File: src/rtl/atm_txn_arbiter.sv
// atm_txn_arbiter: round-robin serialiser of ATM balance transactions onto a single-port balance memory
module atm_txn_arbiter #(
  parameter int N_TERM    = 2,
  parameter int ACC_COUNT = 10,
  parameter int BAL_W     = 32
) (
  input  logic                      clk,
  input  logic                      rst,
  input  logic [N_TERM-1:0]         i_req,
  input  logic [2*N_TERM-1:0]       i_op,
  input  logic [4*N_TERM-1:0]       i_acc,
  input  logic [BAL_W*N_TERM-1:0]   i_amount,
  output logic [N_TERM-1:0]         o_grant,
  output logic [N_TERM-1:0]         o_done,
  output logic [1:0]                o_resp_status,
  output logic [BAL_W-1:0]          o_resp_balance,
  output logic                      o_busy,
  output logic                      o_mem_rd_en,
  output logic                      o_mem_wr_en,
  output logic [3:0]                o_mem_addr,
  output logic [BAL_W-1:0]          o_mem_wr_data,
  input  logic [BAL_W-1:0]          i_mem_rd_data
);
  localparam int IW = $clog2(N_TERM);
  typedef enum logic [2:0] {S_IDLE, S_READ, S_EXEC, S_WRITE, S_RESP} state_t;
  state_t r_state, w_next;
  logic [N_TERM-1:0] r_grant, r_done_q, w_elig;
  logic [IW-1:0] r_last, r_gidx, w_idx;
  logic [IW:0] w_pos;
  logic w_found, w_sel_bad, w_insuf, w_wd_ok, w_dep_ok;
  logic [1:0] r_op, r_status, w_sel_op;
  logic [3:0] r_acc, w_sel_acc;
  logic [BAL_W-1:0] r_amt, r_result, w_sel_amt;
  logic [BAL_W:0] w_sum;
  assign w_sel_op  = i_op[2*int'(w_idx) +: 2];
  assign w_sel_acc = i_acc[4*int'(w_idx) +: 4];
  assign w_sel_amt = i_amount[BAL_W*int'(w_idx) +: BAL_W];
  assign w_sel_bad = (int'(w_sel_acc) >= ACC_COUNT) || (w_sel_op == 2'd3);
  assign w_sum     = {1'b0, i_mem_rd_data} + {1'b0, r_amt};
  assign w_insuf   = r_amt > i_mem_rd_data;
  assign w_wd_ok   = (r_op == 2'd1) && !w_insuf;
  assign w_dep_ok  = (r_op == 2'd2) && !w_sum[BAL_W];
  // round-robin pick: first eligible terminal after last_grant, skipping the one just completed
  always_comb begin
    w_elig  = i_req & ~r_done_q;
    w_found = 1'b0;
    w_idx   = '0;
    w_pos   = '0;
    for (int k = N_TERM; k >= 1; k--) begin
      w_pos = {1'b0, r_last} + (IW+1)'(k);
      w_pos = (w_pos >= (IW+1)'(N_TERM)) ? w_pos - (IW+1)'(N_TERM) : w_pos;
      if (w_elig[w_pos[IW-1:0]]) begin
        w_found = 1'b1;
        w_idx   = w_pos[IW-1:0];
      end
    end
  end
  // state register
  always_ff @(posedge clk or negedge rst) begin
    if (!rst) r_state <= S_IDLE;
    else      r_state <= w_next;
  end
  // next-state logic
  always_comb begin
    w_next = r_state;
    case (r_state)
      S_IDLE:  w_next = !w_found ? S_IDLE : w_sel_bad ? S_RESP : S_READ;
      S_READ:  w_next = S_EXEC;
      S_EXEC:  w_next = (w_wd_ok || w_dep_ok) ? S_WRITE : S_RESP;
      S_WRITE: w_next = S_RESP;
      default: w_next = S_IDLE;
    endcase
  end
  // transaction latch, read-modify-write result and round-robin pointer
  always_ff @(posedge clk or negedge rst) begin
    if (!rst) begin
      r_grant  <= '0;
      r_done_q <= '0;
      r_last   <= IW'(N_TERM - 1);
      r_gidx   <= '0;
      r_op     <= '0;
      r_acc    <= '0;
      r_amt    <= '0;
      r_status <= '0;
      r_result <= '0;
    end else begin
      r_done_q <= o_done;
      if (r_state == S_IDLE && w_found) begin
        r_grant  <= N_TERM'(1) << w_idx;
        r_gidx   <= w_idx;
        r_op     <= w_sel_op;
        r_acc    <= w_sel_acc;
        r_amt    <= w_sel_amt;
        r_status <= w_sel_bad ? 2'd3 : 2'd0;
        r_result <= '0;
      end else if (r_state == S_EXEC) begin
        r_result <= w_wd_ok ? i_mem_rd_data - r_amt : w_dep_ok ? w_sum[BAL_W-1:0] : i_mem_rd_data;
        r_status <= (r_op == 2'd1 && w_insuf) ? 2'd1 : (r_op == 2'd2 && w_sum[BAL_W]) ? 2'd2 : 2'd0;
      end else if (r_state == S_RESP) begin
        r_last  <= r_gidx;
        r_grant <= '0;
      end
    end
  end
  // outputs decoded from state; response fields read zero outside the done cycle
  always_comb begin
    o_busy         = r_state != S_IDLE;
    o_grant        = r_grant;
    o_done         = (r_state == S_RESP) ? r_grant : '0;
    o_resp_status  = (r_state == S_RESP) ? r_status : 2'd0;
    o_resp_balance = (r_state == S_RESP) ? r_result : '0;
    o_mem_rd_en    = r_state == S_READ;
    o_mem_wr_en    = r_state == S_WRITE;
    o_mem_addr     = (r_state == S_READ || r_state == S_WRITE) ? r_acc : 4'd0;
    o_mem_wr_data  = (r_state == S_WRITE) ? r_result : '0;
  end
endmodule

File: config.mk
export PLATFORM = ihp-sg13g2
export DESIGN_NAME = atm_txn_arbiter
export DESIGN_NICKNAME = d
export VERILOG_FILES = /design/src/rtl/atm_txn_arbiter.sv
export SDC_FILE = /design/constraint.sdc
export NUM_CORES = 1
export LEC_CHECK = 0
export BUFFER_PORTS_ARGS = -buffer_cell sg13g2_buf_2
export CORE_MARGIN = 24
export CORE_UTILIZATION = 58
export CTS_CLUSTER_DIAMETER = 200
export DETAILED_ROUTE_END_ITERATION = 16
export HOLD_SLACK_MARGIN = 0.08
export PLACE_DENSITY = 0.89
export SYNTH_ARGS = -nofsm -noshare
export SYNTH_HDL_FRONTEND = slang
export SYNTH_SLANG_ARGS = --single-unit
File: constraint.sdc
create_clock -name clk -period 3.1 [get_ports clk]
set_clock_uncertainty 0.05 [all_clocks]
set_input_delay 0.31 -clock clk [delete_from_list [all_inputs] [get_ports clk]]
set_output_delay 0.31 -clock clk [all_outputs]
set_load 0.02 [all_outputs]
==> metrics.md, run 1 <==
| Metric | Value |
|---|---|
| Share of cells above drive strength 1 | `16.26%` |
| Max-fanout violation count | `1` |
| Power per Cell Area | `411.9 nW/um^2` |
| Net Count, Synth | `1269` |
| Pins Over Slew Limit | `0` |
| Register area share after synthesis | `27.55%` |
| WL Metal2 | `19.86 mm` |
| Leakage power total | `0.5871 uW` |
| CTS H-tree lvls | `4` |
| Highest clock rate | `344.6 MHz` |
| Min Hold Slack | `0.1678 ns` |
| Root Buffer | `buf_8` |
| Metal4 routed WL | `2.745 mm` |
| Aggregate global-route resource usage | `11.74%` |
| Post-synth top flop | `dfrbpq_1` |
| Syn avg cell area | `12.45 sq um` |
| Status | `finished, violations left` |
| Library cells used by synthesis | `35` |
| Routed WL | `38.08 mm` |
| Hold buffers post-CTS | `0` |
| CTS buffer count | `17` |
| HP Class | `input port to flop` |
| Number of detailed-route iterations in the first pass | `5` |
| Worst hold path startpoint | `i_acc[0]` |
| DRC viols | `0` |
| Number of nets with antenna violations after routing | `0` |
| RR Startpoint | `r_amt[6]` |
| CP Max Fanout | `8` |
| CP top delay family | `compound AO/OA/AOI/OAI gates` |
| Worst-path clk slew | `0.03 ns` |
| Final Hold Vio Count | `0` |
| Vias/cell | `6.663` |
| Design area | `16650 sq um` |
| #FFs+latches synth | `81` |
| Fin crit share | `93.60%` |
| PortBufs | `188` |
| Commonest non-fill, non-tap cell in the layout | `buf_2` |
| Filler Cells Inserted | `1237` |
| Initial core utilization | `59.03%` |
| Final min period | `2.902 ns` |
| Hold Path Depth | `3` |
| NumNets Final | `1477` |
| Die area | `42260 sq um` |
| FF-to-FF setup slack | `0.20 ns` |
| First-pass GRT wire length | `58.41 mm` |
| Failing checks | `fanout limit` |
| Arrival time worst endpoint | `3.02 ns` |
| CP Class | `flop to flop` |
| Die Span Y | `205.6 microns` |
| TritonCTS clock tree | `built` |
| GP Congestion | `0.5751` |
| CP Buf/Inv Count | `3` |
| Max IR drop VDD | `0.008482 V` |
| Crit. End Element | `flop` |
| Mapped Cells | `1157` |
| DR WL Metal3 | `15.48 mm` |
| Relative slew slack | `77.99%` |
| Final Util | `68.24%` |
| Worst flop-to-flop path endpoint | `r_result[8]` |
| Req. time, crit path | `3.22 ns` |
| Power after layout | `6859 uW` |
| Yosys warning total | `1` |
| Vias in the first global route | `8536` |
| Die width | `205.6 microns` |
| Core box area | `24400 sq um` |
| Well Taps | `0` |
| Ant diodes | `0` |
| Hold endpoint | `r_acc[0]` |
| Antenna violations before repair | `0` |
| Critical path, cell by cell | `xor2_1 > and3_1 > o21ai_1 > a221oi_1 > nor3_2 > buf_1 > o21ai_1 > a221oi_1 > nor4_2 > o21ai_1 > and3_2 > buf_1 > buf_1 > a221oi_1 > or4_1 > nand3_1` |
| Synth Cell Area | `14400 sq um` |
| Post-detail-place hpwl | `30.72 mm` |
| Remaining Overflow, GRT | `0` |
| DR WL/cell | `27.64 microns` |
| DRT iter0 DRCs | `676` |
| Worst R2R Path Depth | `16` |
| Layout area overhead | `15.61%` |
| Clock buffer depth | `2` |
| Dpl cell area | `15780 sq um` |
| Commonest non-fill, non-tap cells in the layout | `196 x buf_2, 142 x o21ai_1, 111 x and2_1, 110 x buf_1, 96 x nand2_1` |
| Final setup vio count | `0` |
| Slowest stage delay, CP | `0.28 ns` |
| Top Ports | `189` |
| FP Rows | `41` |
| # Max-Cap Violations | `0` |
| CTS sink count | `81` |
| Pin count of the biggest net entering global routing | `17` |
| Slowest-stage cell, CP | `dfrbpq_1` |
| Worst-skew pair later-pin latency | `0.30 ns` |
| Least-Margin Pin Slew | `0.5519 ns` |
| Type of origin of the critical path | `flop` |
| Via count | `9182` |
-- cell usage after synthesis, drive strengths merged, types with 24 or more instances --
cell type	instances	area, sq um
o21ai	142	1288
buf	120	1210
and2	111	1007
nand2	96	696.7
a21oi	90	816.5
dfrbpq	81	3968
nand3	75	680.4
inv	67	364.7
nor2	65	471.7
a221oi	55	798.3
nor2b	31	288.5
mux2	27	489.9
a21o	24	304.8
-- worst min-delay path, stage by stage --
cell     delay, ns
buf_2         0.06
a21oi_1       0.06
o21ai_1       0.05
-- cell families (layout without fill, tap and decap cells) --
family,after synthesis,after routing,synth area share [%]
buffers and inverters,187,408,10.94
AO/OA/AOI/OAI,328,328,23.55
AND/OR/NAND/NOR,511,511,32.24
multiplexers,27,27,3.402
flip-flops,81,81,27.55
XOR/XNOR,23,23,2.318
-- state kept, by name (all words and copies together) (netlist names) --
name,cells
r_done_q,2
r_state,3
r_last,1
r_gidx,1
r_status,2
r_result,32
o_grant,2
r_acc,4
r_op,2
r_amt,32
-- metal layers --
metal | GRT usage (%) | up-vias | part of all wire (%)
Metal1 | - | 4528 | -
Metal2 | 31.33 | 4162 | 52
Metal3 | 16.76 | 492 | 41
Metal4 | 0.5651 | 0 | 7.2
Metal5 | 0 | - | 0
-- where the power goes --
group          total (uW)  switching [uW]  internal [uW]
registers            2350             315           2040
logic                3350            2110           1240
clock network        1150             366            786
total                6860            2790           4070
-- timing repair --
item                       CTS  global route
setup endpoints to repair    0            28
setup buffers                0             4
resized for setup            0             1
-- cell type report --
type                       count  area [sq um]  share of cell area (%)
clock buffer                  17         749.3                   4.500
clock inverter                15         81.65                  0.4904
inverter                      67         364.7                   2.190
multi-input combinational    889          8867                   53.25
sequential                    81          3968                   23.83
timing repair buffer         309          2620                   15.74
-- worst max path at each step --
stage                      startpoint           end  slack, ns  depth (start not counted)
floorplan           i_mem_rd_data[12]  r_result[14]       0.48                         18
global placement    i_mem_rd_data[10]   r_result[1]       0.11                         15
detailed placement  i_mem_rd_data[10]   r_result[2]       0.09                         15
CTS                         r_amt[10]  r_result[29]       0.14                         14
global route                 r_amt[5]   r_result[8]     -0.008                         16
finish                       r_amt[6]   r_result[8]       0.20                         16
-- through the flow --
step                      setup TNS (ns)  std cells  setup WS (ns)
final                                  0       1378         0.1985
after global routing           -0.007747       1378      -0.007747
after CTS                              0       1374         0.1371
after detailed placement               0       1342        0.08639
after global placement                 0       1342         0.1128
after floorplan                        0       1157         0.4786
Power figures use the tool's default switching activity.
==> run 2, diff against run 1 <==
--- a/config.mk
+++ b/config.mk
@@ -5,9 +5,10 @@
 export SDC_FILE = /design/constraint.sdc
 export NUM_CORES = 1
 export LEC_CHECK = 0
+export ABC_AREA = 1
 export BUFFER_PORTS_ARGS = -buffer_cell sg13g2_buf_2
 export CORE_MARGIN = 24
-export CORE_UTILIZATION = 58
+export CORE_UTILIZATION = 57
 export CTS_CLUSTER_DIAMETER = 200
 export DETAILED_ROUTE_END_ITERATION = 16
 export HOLD_SLACK_MARGIN = 0.08
==> run 2 against run 1 <==
Net effect:
- the run still ends with fanout limit unresolved
- sequential power about the same
- non-clock buffer count rose by 3
- first-iteration DRC count is 25% lower
- critical path depth rose by 19
==> metrics.md, run 2 <==
| Metric | Value |
|---|---|
| Remaining Overflow, GRT | `0` |
| Register share of total power | `33.8%` |
| Relative slew slack | `81.79%` |
| Arrival time worst endpoint | `3.14 ns` |
| Final min period | `3.012 ns` |
| Leakage power total | `0.4935 uW` |
| Power per Cell Area | `433.4 nW/um^2` |
| #FFs+latches synth | `81` |
| TritonCTS clock tree | `built` |
| Routed WL | `32.17 mm` |
| DR WL/cell | `22.83 microns` |
| Vias in the first global route | `7470` |
| Core box area | `22150 sq um` |
| Initial core utilization | `58.11%` |
| Min Hold Slack | `0.1409 ns` |
| CTS sink count | `81` |
| Failing checks | `fanout limit` |
| Share of cells above drive strength 1 | `24.27%` |
| Cell with the most instances after synthesis | `nand2_1` |
| Commonest non-fill, non-tap cell in the layout | `nand2_1` |
| Synth area leader | `dfrbpq_1` |
| Final Non-Filler Cells | `1409` |
| Final Hold Vio Count | `0` |
| CP Max Fanout | `2` |
| Layout area overhead | `23.98%` |
| Final setup vio count | `0` |
| Number of detailed-route iterations in the first pass | `5` |
| Top Ports | `189` |
| Syn avg cell area | `11.64 sq um` |
| Synth top area share | `30.83%` |
| Pin count of the biggest net entering global routing | `17` |
| Area of the multi-input gates | `7601 sq um` |
| Fin crit share | `97.17%` |
| # Max-Cap Violations | `0` |
| Biggest regs | `r_amt x32, r_result x32, r_acc x4` |
| Sw frac | `38.76%` |
| Post-Place Worst Slack | `-0.2030 ns` |
| Least-Margin Pin Slew | `0.4567 ns` |
| Slowest-stage cell, CP | `o21ai_1` |
| Comb pwr share | `49.6%` |
| List of most frequent post-synthesis cells | `264 x nand2_1, 165 x nor2_1, 127 x inv_1` |
| Worst-path clk slew | `0.03 ns` |
| Post-synth top flop | `dfrbpq_1` |
| Ant diodes | `0` |
| FF-to-FF setup slack | `0.09 ns` |
| HP Class | `input port to flop` |
| RSZ-0062 raised after global routing | `yes` |
| Max-fanout violation count | `1` |
| Clock buffer depth | `2` |
| Die width | `198.3 microns` |
| CTS buffer count | `17` |
| Root Buffer | `buf_8` |
| Slowest stage delay, CP | `0.19 ns` |
| Worst-skew pair later-pin latency | `0.29 ns` |
| Hold buffers post-CTS | `0` |
| Yosys warning total | `1` |
| Status | `finished, violations left` |
| Antenna violations before repair | `0` |
| Filler Cells Inserted | `1097` |
| DRT iter0 DRCs | `505` |
| CTS H-tree lvls | `4` |
| Type of origin of the critical path | `flop` |
| Dpl cells | `1342` |
| Max IR drop VDD | `0.007668 V` |
| Die area | `39310 sq um` |
| Final WS setup | `0.08764 ns` |
| PortBufs | `188` |
| Setup TNS | `0 ns` |
| Synth Cell Area | `12870 sq um` |
| Via count | `7800` |
| GP Congestion | `0.5836` |
| Library cells used by synthesis | `28` |
| First-pass GRT wire length | `47.64 mm` |
| Clock share of power | `16.6%` |
| Post-detail-place hpwl | `25.78 mm` |
| Mapped Cells | `1106` |
| Number of nets with antenna violations after routing | `0` |
| Req. time, crit path | `3.23 ns` |
| DRC viols | `0` |
| Crit. End Element | `flop` |
| Largest cells by area after synthesis | `dfrbpq_1 31%, nand2_1 15%, nor2_1 9.3%` |
| Internal | `4235 uW` |
| Highest clock rate | `332.0 MHz` |
| Vias/cell | `5.536` |
| Register area share after synthesis | `30.83%` |
| Net Count, Synth | `1218` |
| NumNets Final | `1508` |
| Die Span Y | `198.3 microns` |
| Seq. cell area | `3970 sq um` |
| Commonest non-fill, non-tap cells in the layout | `251 x nand2_1, 198 x buf_2, 165 x nor2_1, 142 x inv_1, 104 x buf_1` |
| CP dominant cell by count | `nand2_1` |
| Aggregate global-route resource usage | `10.40%` |
| CP Class | `flop to flop` |
| Pins Over Slew Limit | `0` |
| FP Rows | `39` |
| Power after layout | `6916 uW` |
| Well Taps | `0` |
| Sw power | `2681 uW` |
[run 2: cell count changes after synthesis, sizes merged, moves of 53 or more]
cell | previous run | this run
a221oi | 55 | 1
and2 | 111 | 1
buf | 120 | 39
inv | 67 | 134
nand2 | 96 | 353
nor2 | 65 | 165
o21ai | 142 | 89
[run 2: path summary, 6_finish.rpt]
path,startpoint,to,cells after the start
max,r_amt[1],r_result[31],35
min,i_amount[3],r_amt[3],3
max reg2reg,r_amt[1],r_result[31],35
min reg2reg,r_result[18],r_result[18],2
max in group asynchronous,rst,r_amt[11],4
min in group asynchronous,rst,r_result[31],1
[run 2: layer usage]
layer | GRT usage (%) | vias up | routed length [microns]
Metal1 | - | 4069 | -
Metal2 | 26.02 | 3448 | 16680
Metal3 | 16.29 | 281 | 13660
Metal4 | 0.3966 | 2 | 1808
Metal5 | 0 | - | 25
[run 2: metrics by stage]
step | instance area, sq um | util [%]
5_1_grt | 15960 | 72.04
6_report | 15960 | 72.04
3_3_place_gp | 14700 | 66.36
3_5_place_dp | 14710 | 66.40
2_1_floorplan | 12870 | -
4_1_cts | 15580 | 70.34
[run 2: timing repair]
action,in CTS,in global routing
resized for setup,1,29
setup buffers,4,32
pin swaps,1,24
endpoints found under the setup margin,9,35
[run 2: power by group through the flow]
stage / combinational (uW) / clock [uW] / sequential (uW)
final: 3430 / 1150 / 2340
after global routing: 3780 / 1200 / 2380
after CTS: 3210 / 1160 / 2340
after detailed placement: 3150 / 0 / 2350
after global placement: 3060 / 0 / 2340
after floorplan: 2490 / 0 / 2260
[run 2: layout make-up]
| class | instances | share of cell area, % |
|---|---|---|
| multi-input combinational | 850 | 47.63 |
| sequential | 81 | 24.88 |
| timing repair buffer | 312 | 17.63 |
| clock buffer | 17 | 4.696 |
| inverter | 134 | 4.651 |
| clock inverter | 15 | 0.5117 |
[run 2: critical path: cells and delay by family (launching register included)]
family / cells / cell delay (ns)
and+or+nand+nor: 30 / 2.01
xor gates and xnor gates: 1 / 0.11
buffers and inverters: 1 / 0.10
DFF: 1 / 0.18
AOI/OAI and AO/OA: 3 / 0.47
[run 2: logic make-up (layout without fill, tap and decap cells)]
logic type / count (synthesis) / count (layout) / share of synthesized area [%]
AND/OR/NAND/NOR: 635 / 635 / 40.32
buffers and inverters: 175 / 478 / 10.52
AO/OA/AOI/OAI: 150 / 150 / 10.94
flip-flops: 81 / 81 / 30.83
XOR/XNOR: 63 / 63 / 7.106
multiplexers: 2 / 2 / 0.2820
==> run 3, diff against run 2 <==
--- a/config.mk
+++ b/config.mk
@@ -13,6 +13,7 @@
 export DETAILED_ROUTE_END_ITERATION = 16
 export HOLD_SLACK_MARGIN = 0.08
 export PLACE_DENSITY = 0.89
+export REMOVE_ABC_BUFFERS = 1
 export SYNTH_ARGS = -nofsm -noshare
 export SYNTH_HDL_FRONTEND = slang
 export SYNTH_SLANG_ARGS = --single-unit
==> run 3 against run 2 <==
Net effect:
- the run still ends with fanout limit unresolved
- first-iteration DRC count down 24%
- via count about the same
- cell count is 1.3% lower
- register-to-register slack better by 0.04 ns
- fmax grew 1.2%
- hold slack got worse by 0.0067 ns
==> metrics.md, run 3 (same netlist as run 2, synthesis figures left out) <==
| Metric | Value |
|---|---|
| Status | `finished, violations left` |
| Failing checks | `fanout limit` |
| Slowest-stage cell, CP | `dfrbpq_2` |
| Well Taps | `0` |
| Max layer used | `Metal5` |
| # Max-Cap Violations | `0` |
| Core box area | `22150 sq um` |
| CP Buf/Inv Count | `3` |
| GP Congestion | `0.5547` |
| Pins Over Slew Limit | `0` |
| Commonest non-fill, non-tap cells in the layout | `255 x nand2_1, 200 x buf_2, 165 x nor2_1, 141 x inv_1, 98 x nand2_2` |
| Final setup vio count | `0` |
| CP dominant cell by count | `nand2_2` |
| CP top delay family | `simple AND/OR/NAND/NOR gates` |
| Vias in the first global route | `7245` |
| Hold buffers post-CTS | `0` |
| First-pass GRT wire length | `46.75 mm` |
| Metal4 routed WL | `1.818 mm` |
| Final Non-Filler Cells | `1391` |
| Biggest regs | `r_amt x32, r_result x32, r_acc x4` |
| Die area | `39310 sq um` |
| Number of nets with antenna violations after routing | `0` |
| Final Hold Vio Count | `0` |
| FP Rows | `39` |
| Highest clock rate | `336.0 MHz` |
| DR WL/cell | `22.48 microns` |
| Number of detailed-route iterations in the first pass | `5` |
| CTS H-tree lvls | `4` |
| Worst R2R Path Depth | `38` |
| NumNets Final | `1490` |
| DRC viols | `0` |
| Die width | `198.3 microns` |
| Req. time, crit path | `3.23 ns` |
| Vias/cell | `5.609` |
| Max-fanout violation count | `1` |
| Commonest non-fill, non-tap cell in the layout | `nand2_1` |
| CP Class | `flop to flop` |
| Max IR drop VDD | `0.01039 V` |
| Final WS setup | `0.1235 ns` |
| Final min period | `2.976 ns` |
| Post-detail-place hpwl | `25.63 mm` |
| Worst-skew pair later-pin latency | `0.30 ns` |
| Hold Path Depth | `3` |
| Slowest stage delay, CP | `0.20 ns` |
| Power per Cell Area | `432.4 nW/um^2` |
| Clock buffer depth | `2` |
| Root Buffer | `buf_8` |
| HP Class | `input port to flop` |
| Dpl cells | `1331` |
| Arrival time worst endpoint | `3.11 ns` |
| Worst-path clk slew | `0.03 ns` |
| DRT iter0 DRCs | `384` |
| Ant diodes | `0` |
| Crit. End Element | `flop` |
| Least-Margin Pin Slew | `0.4464 ns` |
| Via count | `7802` |
| WL Metal2 | `16.78 mm` |
| CTS sink count | `81` |
| Antenna violations before repair | `0` |
| PortBufs | `188` |
| Cell count along the critical path | `38` |
| Relative slew slack | `82.20%` |
| DR WL Metal3 | `12.64 mm` |
| Top Ports | `189` |
| Filler Cells Inserted | `1146` |
| TritonCTS clock tree | `built` |
| Layout area overhead | `22.23%` |
| Final Util | `71.02%` |
| Fin crit share | `96.01%` |
| Leakage power total | `0.4970 uW` |
| Type of origin of the critical path | `flop` |
| Die Span Y | `198.3 microns` |
| Post-Place Worst Slack | `-0.1336 ns` |
| Aggregate global-route resource usage | `10.27%` |
| Remaining Overflow, GRT | `0` |
| Routed WL | `31.27 mm` |
| CP Max Fanout | `6` |
| Initial core utilization | `58.11%` |
| CTS buffer count | `17` |
| Pin count of the biggest net entering global routing | `17` |
| RSZ-0062 raised after global routing | `yes` |
| Share of cells above drive strength 1 | `24.66%` |
run 3: per-stage QoR:
stage / hold WS, ns / total power (uW) / setup TNS, ns / instance area, sq um
floorplan: 0.2067 / 4538 / -27.77 / 12260
global placement: 0.2158 / 5352 / -0.08471 / 14560
detailed placement: 0.2200 / 5455 / -2.231 / 14560
CTS: 0.1161 / 6646 / 0 / 15410
global route: 0.1136 / 7269 / -0.7782 / 15730
finish: 0.1342 / 6801 / 0 / 15730
run 3: what timing repair did:
action,in CTS,in global routing
resized for setup,0,36
setup buffers,2,27
endpoints found under the hold margin,0,0
pin swaps,2,13
setup endpoints to repair,2,35
run 3: final timing paths:
kind / start / end / slack [ns]
max: r_amt[1] / r_result[2] / 0.12
min: i_amount[2] / r_amt[2] / 0.13
min reg2reg: r_gidx / r_last / 0.23
max reg2reg: r_amt[1] / r_result[2] / 0.12
max in group asynchronous: rst / r_amt[5] / 2.13
min in group asynchronous: rst / r_acc[2] / 0.18
run 3: report_power, final:
group / switching, uW / internal [uW]
clock network: 368 / 787
logic: 2050 / 1280
registers: 213 / 2100
run 3: area by class of cell:
class | count | area, sq um | share of cell area (%)
multi-input cells | 850 | 7586 | 48.22
flip-flops and latches | 81 | 3974 | 25.26
repair buffers | 294 | 2596 | 16.51
clock buffers | 17 | 749.3 | 4.764
inverters | 134 | 743.9 | 4.729
clock inverters | 15 | 81.65 | 0.5190
run 3: routing by layer:
| layer | vias up | track usage [%] |
|---|---|---|
| Metal2 | 3461 | 27.27 |
| Metal1 | 4033 | - |
| Metal3 | 305 | 15.11 |
| Metal4 | 3 | 0.06800 |
| Metal5 | - | 0 |
run 3: worst reg2reg max path: cells and delay by family, from the launching register on:
family | cells | stage delay (ns)
DFF | 1 | 0.20
xor gates and xnor gates | 1 | 0.12
buffers and inverters | 3 | 0.31
AOI/OAI and AO/OA | 4 | 0.43
and+or+nand+nor | 30 | 1.78
